--- src/rtl/ip_pkg.sv ---
// IPv4 field constants, receive-parser state enum and ones'-complement fold helper,
// shared by the RX deframer and the TX encapsulation block.
package ip_pkg;

   localparam logic [3:0]  IP_VER_4          = 4'h4;
   localparam logic [3:0]  IP_IHL_MIN        = 4'h5;
   localparam logic [7:0]  IP_PROTO_TCP      = 8'h06;
   localparam logic [7:0]  IP_PROTO_UDP      = 8'h11;
   localparam int unsigned IP_HDR_WORDS      = 5;
   localparam logic [31:0] IP_ADDR_LOCAL_DEF = 32'hC0A80001;

   typedef enum logic [1:0] {
      ST_HDR,
      ST_PAYLOAD,
      ST_DROP
   } ip_rx_state_e;

   // Two folds are enough: the first leaves at most a single carry bit.
   function automatic logic [15:0] csum_fold(input logic [17:0] acc);
      logic [16:0] s1;
      s1 = {1'b0, acc[15:0]} + {15'b0, acc[17:16]};
      return s1[15:0] + {15'b0, s1[16]};
   endfunction

endpackage

--- src/rtl/ip_csum16.sv ---
// Incremental 16-bit ones'-complement accumulator: clear, add one 32-bit word per cycle,
// and a folded result that already includes the word being added this cycle.
module ip_csum16
   import ip_pkg::*;
(
   input  logic        clk,
   input  logic        rst_n,
   input  logic        clr,
   input  logic        add,
   input  logic [31:0] word,
   output logic [15:0] sum_next
);

   logic [17:0] acc;
   logic [17:0] acc_base;
   logic [17:0] acc_next;

   // Folding the stored carries before each add keeps the sum inside 18 bits for any header.
   always_comb begin
      acc_base = clr ? 18'd0 : ({2'b0, acc[15:0]} + {16'b0, acc[17:16]});
      acc_next = acc_base;
      if (add) begin
         acc_next = acc_base + {2'b0, word[31:16]} + {2'b0, word[15:0]};
      end
   end

   always_ff @(posedge clk or negedge rst_n) begin
      if (!rst_n) begin
         acc <= 18'd0;
      end else if (clr || add) begin
         acc <= acc_next;
      end
   end

   assign sum_next = csum_fold(acc_next);

endmodule

--- src/rtl/ip_rx_parser.sv ---
// Receive-side IPv4 deframer: validates the option-free 20-byte header, strips it and
// forwards the payload to TCP. Header checksum checking is built only with IP_RX_CSUM_EN.
//
//  state      | meaning
//  -----------+-----------------------------------------------------------
//  ST_HDR     | consuming header words 0..4 (idx), always ready
//  ST_PAYLOAD | copying payload words into the 1-deep TCP output register
//  ST_DROP    | swallowing the rest of a rejected packet until eth_rx_last
module ip_rx_parser
   import ip_pkg::*;
#(
   parameter logic [3:0]  IP_VERSION      = IP_VER_4,
   parameter logic [3:0]  IP_IHL          = IP_IHL_MIN,
   parameter logic [7:0]  IP_PROTOCOL_TCP = IP_PROTO_TCP,
   parameter logic [31:0] IP_ADDR_LOCAL   = IP_ADDR_LOCAL_DEF,
   parameter int unsigned DROP_CNT_W      = 16
) (
   input  logic                  clk,
   input  logic                  rst_n,
   input  logic [31:0]           eth_rx_data,
   input  logic                  eth_rx_valid,
   input  logic                  eth_rx_last,
   output logic                  eth_rx_ready,
   output logic [31:0]           tcp_rx_data,
   output logic                  tcp_rx_valid,
   output logic                  tcp_rx_last,
   input  logic                  tcp_rx_ready,
   output logic                  pkt_ok,
   output logic                  pkt_drop,
   output logic [DROP_CNT_W-1:0] drop_cnt
);

   localparam logic [2:0] IDX_LAST = 3'(IP_HDR_WORDS - 1);

   ip_rx_state_e state;
   logic [2:0]   idx;
   logic         hdr_bad;
   logic         eth_acc;
   logic         hdr_acc;
   logic         csum_ok;
   logic         word_bad;
   logic         bad_so_far;
   logic         ok_now;
   logic         drop_now;

   assign eth_rx_ready = (state == ST_PAYLOAD) ? (!tcp_rx_valid || tcp_rx_ready) : 1'b1;
   assign eth_acc      = eth_rx_valid && eth_rx_ready;
   assign hdr_acc      = eth_acc && (state == ST_HDR);

`ifdef IP_RX_CSUM_EN
   logic [15:0] csum_sum;

   ip_csum16 u_csum (
      .clk      (clk),
      .rst_n    (rst_n),
      .clr      (idx == 3'd0),
      .add      (hdr_acc),
      .word     (eth_rx_data),
      .sum_next (csum_sum)
   );

   assign csum_ok = (csum_sum == 16'hFFFF);
`else
   assign csum_ok = 1'b1;
`endif

   // Source address (w3) and total length are deliberately not checked; payload ends at last.
   always_comb begin
      word_bad = 1'b0;
      case (idx)
         3'd0:    word_bad = (eth_rx_data[31:28] != IP_VERSION) || (eth_rx_data[27:24] != IP_IHL);
         3'd1:    word_bad = eth_rx_data[13] || (eth_rx_data[12:0] != 13'd0);
         3'd2:    word_bad = (eth_rx_data[23:16] != IP_PROTOCOL_TCP);
         3'd4:    word_bad = (eth_rx_data != IP_ADDR_LOCAL) || !csum_ok;
         default: word_bad = 1'b0;
      endcase
      bad_so_far = (idx == 3'd0) ? word_bad : (hdr_bad || word_bad);
      ok_now     = hdr_acc && (idx == IDX_LAST) && !bad_so_far;
      drop_now   = hdr_acc && ((idx == IDX_LAST) ? bad_so_far : eth_rx_last);
   end

   always_ff @(posedge clk or negedge rst_n) begin
      if (!rst_n) begin
         state        <= ST_HDR;
         idx          <= 3'd0;
         hdr_bad      <= 1'b0;
         tcp_rx_data  <= 32'd0;
         tcp_rx_valid <= 1'b0;
         tcp_rx_last  <= 1'b0;
         pkt_ok       <= 1'b0;
         pkt_drop     <= 1'b0;
         drop_cnt     <= '0;
      end else begin
         pkt_ok   <= ok_now;
         pkt_drop <= drop_now;
         if (drop_now && (drop_cnt != '1)) begin
            drop_cnt <= drop_cnt + DROP_CNT_W'(1);
         end

         // Output register drains independently of the parser state.
         if (tcp_rx_ready) begin
            tcp_rx_valid <= 1'b0;
            tcp_rx_last  <= 1'b0;
         end

         if (eth_acc) begin
            case (state)
               ST_HDR: begin
                  hdr_bad <= bad_so_far;
                  if (idx == IDX_LAST) begin
                     idx <= 3'd0;
                     if (!eth_rx_last) begin
                        state <= bad_so_far ? ST_DROP : ST_PAYLOAD;
                     end
                  end else if (eth_rx_last) begin
                     idx <= 3'd0;
                  end else begin
                     idx <= idx + 3'd1;
                  end
               end
               ST_PAYLOAD: begin
                  tcp_rx_valid <= 1'b1;
                  tcp_rx_data  <= eth_rx_data;
                  tcp_rx_last  <= eth_rx_last;
                  if (eth_rx_last) begin
                     state <= ST_HDR;
                  end
               end
               ST_DROP: begin
                  if (eth_rx_last) begin
                     state <= ST_HDR;
                  end
               end
               default: state <= ST_HDR;
            endcase
         end
      end
   end

endmodule

--- config.mk ---
export PLATFORM = ihp-sg13g2
export DESIGN_NAME = ip_rx_parser
export DESIGN_NICKNAME = d
export VERILOG_FILES = /design/src/rtl/ip_pkg.sv /design/src/rtl/ip_csum16.sv /design/src/rtl/ip_rx_parser.sv
export SDC_FILE = /design/constraint.sdc
export NUM_CORES = 1
export LEC_CHECK = 0
export ABC_AREA = 1
export BUFFER_PORTS_ARGS = -buffer_cell sg13g2_buf_2
export CAP_MARGIN = 20
export CELL_PAD_IN_SITES_DETAIL_PLACEMENT = 1
export CELL_PAD_IN_SITES_GLOBAL_PLACEMENT = 1
export CORE_MARGIN = 20
export CORE_UTILIZATION = 37
export DETAILED_ROUTE_END_ITERATION = 8
export GPL_TIMING_DRIVEN = 0
export PLACE_DENSITY_LB_ADDON = 0.1
export SLEW_MARGIN = 10
export SYNTH_ARGS = -nofsm -noshare
export SYNTH_HDL_FRONTEND = slang
export SYNTH_HIERARCHICAL = 1
export SYNTH_SLANG_ARGS = --single-unit
--- constraint.sdc ---
create_clock -name clk -period 1.5 [get_ports clk]
set_input_delay 0.225 -clock clk [delete_from_list [all_inputs] [get_ports clk]]
set_output_delay 0.225 -clock clk [all_outputs]
set_load 0.03 [all_outputs]
## After elaboration in Yosys (flattened, before gate mapping)

Index checks and enable logic that the tools add are counted.
W data, S select, Z words.

- Reduce and logical (&&, ||, !) cells: 19
- Equality and inequality tests: 13
- Multiplexer cells: 17
- Add/subtract/negate cells: 2

Operators with widths:

| operator | number |
|---|---|
| $ne A32 B32 Y1 const B | 1 |
| $add A16 B1 Y16 const B | 1 |
| $ne A16 B16 Y1 const B | 1 |
| $reduce_bool A13 Y1 | 1 |
| $mux W1 | 9 |
| $mux W2 | 4 |
| $ne A4 B3 Y1 const B | 2 |
| $ne A8 B3 Y1 const B | 1 |
| $logic_and A1 B1 Y1 | 6 |
| $mux W3 | 2 |
| $logic_or A1 B1 Y1 | 4 |
| $ne A2 B1 Y1 const B | 2 |
| $pmux W1 S4 | 1 |
| $pmux W2 S2 | 1 |
| $reduce_and A2 Y1 | 2 |
| $reduce_and A4 Y1 | 1 |
| $add A3 B1 Y3 const B | 1 |
| $eq A3 B1 Y1 const B | 1 |
| $eq A3 B2 Y1 const B | 1 |
| $eq A3 B3 Y1 const B | 1 |
| $logic_not A3 Y1 | 1 |
| $eq A2 B1 Y1 const B | 1 |
| $eq A2 B2 Y1 const B | 1 |
| $logic_not A1 Y1 | 2 |
| other kinds (3) | 3 |

- Bits in registers: 58
- Output and inout port bits: 53
- Word-level logic and storage cells: 60

## Longest topological paths before layout

Gate-level depths: netlist of the first run.

- Depth in word-level cells: 9
- Depth in mapped cells: 14
- Mapped depth without buffers: 13

## Worst setup path after synthesis of the first run

OpenSTA, ideal clock, no wires.

- Path kind: reg2reg
- Start: reg drop_cnt[0]
- End: reg drop_cnt[10]
- Data required time: 1381 ps
- Stages on the path, launching flop included: 13
- Arrival time: 1617 ps
- Path buffers: 2
- Slack: -235 ps
- Library setup time: 119 ps
- Path through: dfrbpq_1 nand2_2 nor3_2 nand4_1 nor3_2 nand4_1 nor3_2 nand3_1 buf_4 nand2_2 buf_8 nand2_2 nand2_2

- Longest elaborated chain between the ends: 2
- Elaborated cells between the ends (all ways): 3

Ends and longest elaborated chain:

| item | RTL line | text |
|---|---|---|
| from (decl) | ip_rx_parser.sv:30 | `output logic [DROP_CNT_W-1:0] drop_cnt` |
| from (signal assigned) | ip_rx_parser.sv:97 | `drop_cnt <= drop_cnt + DROP_CNT_W'(1);` |
| parallel branches: the longest is 2 deep, another holds $add A16 B1 Y16 | -- |  |

Parallel ways; which one is timed is not known.
A chain may end at the register's enable or synchronous reset.

## Worst setup path after layout of the first run

- Start: reg drop_cnt[0]
- End: reg drop_cnt[8]

The elaborated chain is that of the path after synthesis.

==> results.yml, run 1 <==
synthesis:
  synth_top_cell_area_share_pct: 55.9
  synth_top_area_cell: "dfrbpq_1"
  ys_seq_elements: 58
  syn_inst: 304
  synth.cell_area_mm2: 0.00508
  yosys.area_share.simple_pct: 23.8
  synthXorXnorAreaFrac_pct: 2.57
  synth-compound-area-share_pct: 6.50
  seq_area_frac_synth_pct: 55.9
  synth_area_leaders: "dfrbpq_1 56%, nand2_1 6.3%, o21ai_1 4.8%, nand2_2 4.7%, mux2_1 4.6%"
  synth_cell_types: 24
  avgSynthCellArea_um2: 16.7
  synth_mux_area_share_pct: 4.64
  syn-num-nets: 341
  yosys_warnings: 3
  synth_comb_area_leader: "simple AND/OR/NAND/NOR gates"
detailed_routing:
  dr.pass1.iters: 4
  wl_per_cell_um: 27.0
  avgViaCountPerCell: 5.36
  drtIter0Drc: 99
  wl_metal3_um: 6180
  drt_wl_total_um: 12800
  metal2_length_um: 6580
  drc_errors: 0
  dr_wl_metal4_um: 49
  via_count: 2548
  ant_nets: 0
placed_design:
  gp_congestion: 0.477
  dpl_worst_slack_ps: -790
  port_buffers: 89
  placed_cell_area_mm2: 0.00603
  dp_hpwl_um: 9780
critical_path:
  reg2reg_slack_ps: -110
  r2r_end: "drop_cnt[8]"
  ff2ff_path_depth: 15
  cp-start-kind: "register"
  worstSetupPathType: "register to register"
  path_max_fanout: 8
  r2r-start: "drop_cnt[0]"
  critPathCaptureType: "register"
  required_ps: 1710
  cp-endpoint: "drop_cnt[8]"
  cp_data_arrival_time_ps: 1820
  startpoint: "drop_cnt[0]"
clock_tree:
  cts-root-buf: "buf_4"
  clock_latency_ps: 330
  numCtsBuffers: 17
  clkTransAtPathRegs_ps: 30
  h-tree-depth: 4
  clockBufferDepth: 2
  cts_tree: "built"
  clock_sinks: 58
finish:
  diodes: 0
  drive_gt1_share_pct: 32.8
  fin_nets: 500
  fin_area_mm2: 0.00685
  ff_latch_area_mm2: 0.00285
  syn2layout_area_growth_pct: 34.8
  final_util_pct: 51.8
  fillers: 918
  multi_input_area_mm2: 0.00192
sta:
  drv_fanout: 1
  max_slew.worst_pin.slew_ps: 241
  hold_ws_ps: 85.0
  fin_ws_ps: -106
  finalCritPeriodShare_pct: 107
  finalCriticalPeriod_ps: 1610
  hold_violations: 0
  rsz0062_at_grt: "true"
  fmax_ghz: 0.623
  finClkSkew_ps: 4.14
  setup_viol_count_final: 15
  slew-limit-headroom_pct: 90.4
  drv_slew: 0
pwr:
  p_leak_uw: 0.393
  power.density_mw_per_mm2: 706
  vdd_drop_max_uv: 8300
  total_power_uw: 4830
outcome:
  outcome: "finished with violations"
  violations: "max-fanout violations, negative setup slack"
floorplanning:
  core_area_mm2: 0.0132
  io_pins: 90
  dieHeight_um: 157
  fp-row-count: 30
  die_w_um: 157
  start_util_pct: 38.4
  taps: 0
  dieArea_mm2: 0.0247
global_routing:
  grt_pass1_wl_um: 19300
  grt_max_degree: 17
  antenna_found_initial: 0
  grtUsageTotal_pct: 7.28
  grt_pass1_vias: 2802
  gr-total-overflow: 0
worst_hold_path:
  holdCritPathClass: "input pin to register"
run:
  maxCapViolCount: 0
flip-flops by register name, summed over array words and instances (netlist names), 2 cells and up:
name	cells
tcp_rx_data	32
drop_cnt	16
idx	3
state	2
final cells by class:
cell class	count	area share, %
plain buffers	10	1.54
clock buffers	25	6.57
clock inverters	6	0.477
inverters	42	3.42
multi-input cells	194	28.1
flip-flops and latches	58	41.6
repair buffers	140	18.4
cell families (layout without fill, tap and decap cells):
group,after synthesis,in the layout
AO/OA/AOI/OAI,36,36
AND/OR/NAND/NOR,136,136
buffers and inverters,52,223
flip-flops,58,58
multiplexers,13,13
XOR/XNOR,9,9
per-layer routing:
layer / share of wire [%] / global-route usage (%) / vias up
Metal5: 0 / 0 / -
Metal3: 48 / 12.2 / 15
Metal2: 51 / 17.5 / 1162
Metal4: 0.38 / 0 / 0
Metal1: - / - / 1371
what timing repair did:
item | in CTS | in global routing
hold buffers | 0 | 0
setup endpoints to repair | 24 | 40
pin swaps | 7 | 7
gates resized for setup | 14 | 9
setup buffers | 33 | 10
critical path: stages (launching register included):
cell	delay, ps
dfrbpq_2	190
nand2_2	60
nor3_2	100
nand4_1	110
buf_2	120
nor3_2	90
nand4_1	130
buf_1	110
nor3_2	100
nand3_1	100
buf_4	100
nand2_2	40
buf_8	80
buf_16	70
nand2_2	40
nand2_2	30
Yosys cell counts:
| master | number |
|---|---|
| xnor2_1 | 4 |
| buf_8 | 1 |
| dfrbpq_1 | 58 |
| buf_1 | 7 |
| nand3_1 | 23 |
| a21o_1 | 1 |
| nor2b_1 | 3 |
| nor4_1 | 4 |
| nand2b_1 | 2 |
| inv_1 | 41 |
| nand3b_1 | 1 |
| nand2_1 | 44 |
| buf_4 | 2 |
| xor2_1 | 5 |
| a21oi_1 | 8 |
| nor3_2 | 3 |
| inv_2 | 1 |
| o21ai_1 | 27 |
| nor2_1 | 17 |
| nor3_1 | 7 |
| nand4_1 | 8 |
| nand2_2 | 22 |
| and2_1 | 2 |
| mux2_1 | 13 |
cell usage in the layout, fill, tap and decap left out:
cell	count
nand2b_1	2
xor2_1	5
nor3_2	3
nand2_1	43
nand3b_1	1
dfrbpq_2	4
buf_16	1
a21o_1	1
mux2_1	13
o21ai_1	27
inv_1	45
inv_2	3
nor2_1	14
nor2_2	3
nand2_2	23
buf_4	5
nand3_1	23
and2_1	2
nor2b_1	3
dfrbpq_1	54
buf_2	96
buf_8	18
a21oi_1	8
buf_1	55
nand4_1	8
xnor2_1	4
nor4_1	4
nor3_1	7
metrics by stage:
stage | setup TNS, ps | cells
final | -1250 | 475
after global routing | -2630 | 475
after CTS | -1730 | 471
after detailed placement | -11390 | 412
after global placement | -6580 | 393
after floorplan | -2300 | 304
where the power goes:
part	total (uW)	internal [uW]	switching, uW
logic	904	348	556
clock network	1360	874	490
registers	2570	2460	106
total	4830	3680	1150
worst min path at each step:
stage	startpoint	endpoint	slack (ps)	depth (start not counted)
final	eth_rx_data[7]	tcp_rx_data[7]	80	3
after global routing	eth_rx_data[3]	tcp_rx_data[3]	70	2
after CTS	eth_rx_data[27]	tcp_rx_data[27]	70	3
after detailed placement	tcp_rx_data[17]	tcp_rx_data[17]	280	2
after global placement	tcp_rx_data[17]	tcp_rx_data[17]	280	2
after floorplan	hdr_bad	hdr_bad	280	2
No activity file was read; power rests on OpenSTA's default activity.
==> inputs of run 2 (changes only) <==
--- a/config.mk
+++ b/config.mk
@@ -17,2 +17,3 @@
 export PLACE_DENSITY_LB_ADDON = 0.1
+export RECOVER_POWER = 50
 export SLEW_MARGIN = 10
--- a/constraint.sdc
+++ b/constraint.sdc
@@ -3,2 +3,2 @@
 set_output_delay 0.225 -clock clk [all_outputs]
-set_load 0.03 [all_outputs]
+set_load 0.005 [all_outputs]
==> results.yml, run 2 (synthesized netlist as in run 1, its figures left out) <==
global_routing:
  grt_pass1_wl_um: 19500
  grtUsageTotal_pct: 7.34
  grt_max_degree: 17
  gr-total-overflow: 0
  antenna_found_initial: 0
  grt_pass1_vias: 2886
pwr:
  vdd_drop_max_uv: 9190
  total_power_uw: 4640
  p_leak_uw: 0.396
  power.density_mw_per_mm2: 686
critical_path:
  cp-start-kind: "register"
  cp_data_arrival_time_ps: 1840
  startpoint: "drop_cnt[1]"
  r2r-start: "drop_cnt[1]"
  reg2reg_slack_ps: -130
  path_max_fanout: 3
  required_ps: 1710
  worstSetupPathType: "register to register"
  critPathCaptureType: "register"
  r2r_end: "drop_cnt[8]"
  ff2ff_path_depth: 16
clock_tree:
  clockBufferDepth: 2
  cts_hold_buffers: 0
  clkTransAtPathRegs_ps: 30
  clock_latency_ps: 330
  cts-root-buf: "buf_4"
  clock_sinks: 58
  cts_tree: "built"
  h-tree-depth: 4
  numCtsBuffers: 17
floorplanning:
  io_pins: 90
  core_area_mm2: 0.0132
  die_w_um: 157
  taps: 0
  fp-row-count: 30
  dieArea_mm2: 0.0247
  start_util_pct: 38.4
  dieHeight_um: 157
detailed_routing:
  wl_per_cell_um: 27.5
  ant_nets: 0
  drt_wl_total_um: 12900
  drc_errors: 0
  via_count: 2516
  dr.pass1.iters: 4
  drtIter0Drc: 64
  avgViaCountPerCell: 5.38
finish:
  syn2layout_area_growth_pct: 33.2
  stdcell_count: 468
  regMostFlops: "tcp_rx_data"
  fin_area_mm2: 0.00677
  layout_commonest_cell: "buf_2"
  top_regs: "tcp_rx_data: 32 flops, drop_cnt: 16 flops, idx: 3 flops"
  final_cell_mix: "79 x buf_2, 65 x buf_1, 54 x dfrbpq_1"
  diodes: 0
  fin_nets: 492
  drive_gt1_share_pct: 29.7
  largest_reg_flops: 32
worst_hold_path:
  min_from: "eth_rx_data[6]"
  min_to: "tcp_rx_data[6]"
  holdPathStages: 3
  holdCritPathClass: "input pin to register"
sta:
  setup_tns_ps: -1390
  rsz0062_at_grt: "true"
  finalCriticalPeriod_ps: 1630
  setup_viol_count_final: 15
  slew-limit-headroom_pct: 90.1
  finalCritPeriodShare_pct: 108
  drv_slew: 0
  finClkSkew_ps: 5.03
  drv_fanout: 1
  fmax_ghz: 0.615
  fin_ws_ps: -127
  max_slew.worst_pin.slew_ps: 249
  hold_violations: 0
placed_design:
  placed_cell_area_mm2: 0.00603
  dp.cells: 412
  dp_hpwl_um: 9780
  port_buffers: 89
  gp_congestion: 0.482
outcome:
  outcome: "finished with violations"
  violations: "max-fanout violations, negative setup slack"
run:
  maxCapViolCount: 0
## run 2: cell types whose count changed in the layout (fill, tap and decap cells not counted)
cell	delta
nor2_2	-1
nor2b_1	-1
buf_1	+10
nor2_1	+1
nor2b_2	+1
buf_2	-17
## run 2: what timing repair did
| action | 4_1_cts | 5_1_grt |
|---|---|---|
| endpoints found under the setup margin | 24 | 42 |
| gates resized for setup | 11 | 12 |
| pin swaps | 8 | 8 |
| setup buffers | 27 | 2 |
## run 2: critical path, stage by stage, from the launching register on
cell      delay [ps]
dfrbpq_2         190
nand2_2           60
nor3_2           100
nand4_1          120
buf_2            120
buf_1             80
buf_1             70
buf_1             70
buf_1             70
buf_1             70
buf_1             70
buf_1             70
buf_1            100
nor2_2            60
xnor2_1           90
nand3_1          110
nand2_2           50
## run 2: cell type report
| class | count | area, um2 |
|---|---|---|
| clock inverter | 6 | 32.7 |
| multi-input combinational | 194 | 1920 |
| buffer | 10 | 105 |
| sequential | 58 | 2850 |
| timing repair buffer | 132 | 1170 |
| inverter | 42 | 234 |
| clock buffer | 26 | 457 |
| fill | 940 | 6460 |
## run 2: worst max path at each step
stage	endpoint	slack [ps]	depth (start not counted)
final	drop_cnt[8]	-130	16
after global routing	drop_cnt[9]	-270	15
after CTS	drop_cnt[11]	-190	15
after detailed placement	drop_cnt[11]	-780	13
after global placement	drop_cnt[11]	-430	12
after floorplan	drop_cnt[10]	-100	12
## run 2: power breakdown
group,internal (uW),switching (uW),total [uW]
Sequential,2460,108,2570
Clock,881,504,1390
Combinational,316,374,690
Total,3660,986,4640
## run 2: stage by stage
| step | utilization [%] | worst slack, ps | hold slack, ps |
|---|---|---|---|
| final | 51.2 | -127 | 84.3 |
| after detailed placement | 45.6 | -778 | 281 |
| after global routing | 51.2 | -275 | 66.7 |
| after floorplan | - | -96.3 | 276 |
| after CTS | 51.2 | -188 | 69.9 |
| after global placement | 44.6 | -427 | 276 |
## run 2: routing by layer
layer | wire length [um] | vias to the layer above | GRT usage (%)
Metal2 | 6820 | 1162 | 17.7
Metal4 | 16 | 0 | 0
Metal5 | 0 | - | 0
Metal3 | 6030 | 4 | 12.3
Metal1 | - | 1350 | -
==> inputs of run 3 (changes only) <==
- PLACE_DENSITY: not set -> 0.86
- PLACE_DENSITY_LB_ADDON: 0.1 -> not set
- SYNTH_HIERARCHICAL: 1 -> not set
==> results.yml, run 3 <==
synthesis:
  syn_inst: 304
  ys_dominant_reg_cell: "dfrbpq_1"
  synthTopCellsByCount: "58 x dfrbpq_1, 44 x nand2_1, 41 x inv_1, 27 x o21ai_1, 23 x nand3_1"
  synth_cell_types: 24
  yosys_warnings: 1
  avgSynthCellArea_um2: 16.7
  syn-num-nets: 341
  synth_top_area_cell: "dfrbpq_1"
  synth_top_cell_area_share_pct: 55.9
  seq_area_frac_synth_pct: 55.9
  synth.cell_area_mm2: 0.00508
  synth_most_common_cell: "dfrbpq_1"
  ys_seq_elements: 58
  synth_area_leaders: "dfrbpq_1 56%, nand2_1 6.3%, o21ai_1 4.8%, nand2_2 4.7%, mux2_1 4.6%"
sta:
  fin_ws_ps: -146
  setup_viol_count_final: 15
  hold_ws_ps: 83.0
  fmax_ghz: 0.608
  slew-limit-headroom_pct: 90.3
  hold_violations: 0
  rsz0062_at_grt: "true"
  max_slew.worst_pin.slew_ps: 244
  drv_slew: 0
  finClkSkew_ps: 4.08
  finalCriticalPeriod_ps: 1650
  finalCritPeriodShare_pct: 110
  drv_fanout: 1
finish:
  fillers: 931
  syn2layout_area_growth_pct: 34.2
  regMostFlops: "tcp_rx_data"
  fin_nets: 498
  final_cell_mix: "80 x buf_2, 70 x buf_1, 54 x dfrbpq_1"
  largest_reg_flops: 32
  drive_gt1_share_pct: 29.5
  top_regs: "tcp_rx_data: 32 flops, drop_cnt: 16 flops, idx: 3 flops"
  fin_area_mm2: 0.00682
  stdcell_count: 474
  diodes: 0
  layout_commonest_cell: "buf_2"
detailed_routing:
  drc_errors: 0
  wl_metal3_um: 5540
  wl_per_cell_um: 28.8
  dr_wl_metal4_um: 137
  drtIter0Drc: 113
  metal2_length_um: 7970
  drt_wl_total_um: 13600
  avgViaCountPerCell: 5.65
  via_count: 2677
  dr.pass1.iters: 4
  ant_nets: 0
pwr:
  power_frac_comb_pct: 15.4
  power.switching_uw: 1010
  power.density_mw_per_mm2: 685
  vdd_drop_max_uv: 8440
  netSwitchingFraction_pct: 21.6
  total_power_uw: 4670
  power.share.sequential_pct: 54.9
  clkPwrFrac_pct: 29.7
  p_leak_uw: 0.389
  p_int_uw: 3660
placed_design:
  dp_hpwl_um: 10100
  port_buffers: 89
  dp.cells: 412
  dpl_worst_slack_ps: -725
  gp_congestion: 0.480
  placed_cell_area_mm2: 0.00603
clock_tree:
  clock_sinks: 58
  clockBufferDepth: 2
  cts_tree: "built"
  h-tree-depth: 4
  cts-root-buf: "buf_4"
  clkTransAtPathRegs_ps: 30
  numCtsBuffers: 17
  cts_hold_buffers: 0
  clock_latency_ps: 330
floorplanning:
  dieArea_mm2: 0.0247
  dieHeight_um: 157
  die_w_um: 157
  fp-row-count: 30
  taps: 0
  io_pins: 90
  core_area_mm2: 0.0132
  start_util_pct: 38.4
critical_path:
  path_max_fanout: 8
  worstSetupPathType: "register to register"
  critPathCaptureType: "register"
  startpoint: "drop_cnt[1]"
  r2r-start: "drop_cnt[1]"
  cp_data_arrival_time_ps: 1860
  cp-start-kind: "register"
  required_ps: 1710
global_routing:
  grt_pass1_vias: 2862
  grt_max_degree: 17
  gr-total-overflow: 0
  antenna_found_initial: 0
  grtUsageTotal_pct: 7.64
  grt_pass1_wl_um: 20300
worst_hold_path:
  min_from: "eth_rx_data[7]"
  holdCritPathClass: "input pin to register"
run:
  maxCapViolCount: 0
outcome:
  violations: "max-fanout violations, negative setup slack"
  outcome: "finished with violations"
run 3: cell type report:
class / count / area [um2] / area share [%]
clock buffer: 26 / 457 / 6.70
multi-input combinational: 194 / 1920 / 28.2
buffer: 10 / 105 / 1.54
sequential: 58 / 2850 / 41.8
inverter: 42 / 234 / 3.43
timing repair buffer: 138 / 1220 / 17.9
clock inverter: 6 / 32.7 / 0.479
run 3: cell families (layout without fill, tap and decap cells):
family | Yosys count | in the layout | share of synthesized area (%)
multiplexers | 13 | 13 | 4.64
flip-flops | 58 | 58 | 55.9
XOR/XNOR | 9 | 9 | 2.57
buffers and inverters | 52 | 222 | 6.57
AO/OA/AOI/OAI | 36 | 36 | 6.50
AND/OR/NAND/NOR | 136 | 136 | 23.8
run 3: worst max-delay path, stage by stage (launching register included):
cell and delay (ps):
dfrbpq_2 190, nand2_2 60, nor3_2 100, nand4_1 140, buf_2 120, nor3_2 90, nand4_1 190, nor3_2 140
nand3_1 120, buf_4 110, nand2_2 40, buf_8 80, buf_16 70, nand2_2 50, nand2_2 30
run 3: path summary, 6_finish.rpt:
path | end | slack [ps] | cells after the start
setup / recovery | drop_cnt[10] | -150 | 14
hold / removal | tcp_rx_data[7] | 80 | 3
setup reg to reg | drop_cnt[10] | -150 | 14
hold reg to reg | tcp_rx_data[7] | 290 | 2
max in group asynchronous | tcp_rx_data[8] | 780 | 3
min in group asynchronous | tcp_rx_data[23] | 360 | 2
run 3: metrics by stage:
| stage | TNS (ps) | utilization, % |
|---|---|---|
| after global placement | -5110 | 44.6 |
| final | -1900 | 51.6 |
| after detailed placement | -12150 | 45.6 |
| after CTS | -2910 | 51.4 |
| after floorplan | -1030 | - |
| after global routing | -4360 | 51.6 |
run 3: repair_timing:
item,CTS,global route
setup buffers,30,7
gates resized for setup,15,13
setup endpoints to repair,26,42
pin swaps,8,10
hold endpoints to repair,0,0
run 3: per-layer routing:
metal   share of wire, %  vias to the layer above  track usage, %
Metal2                58                     1271            20.9
Metal1                 -                     1370               -
Metal3                41                       36            10.8
Metal4               1.0                        0          0.0376
Metal5                 0                        -               0
run 3: power by group through the flow:
stage / Combinational (uW) / Sequential [uW] / Clock [uW]
final: 720 / 2570 / 1390
after global routing: 797 / 2590 / 1460
after floorplan: 311 / 2580 / 0
after CTS: 704 / 2560 / 1390
after detailed placement: 632 / 2600 / 0
after global placement: 593 / 2590 / 0
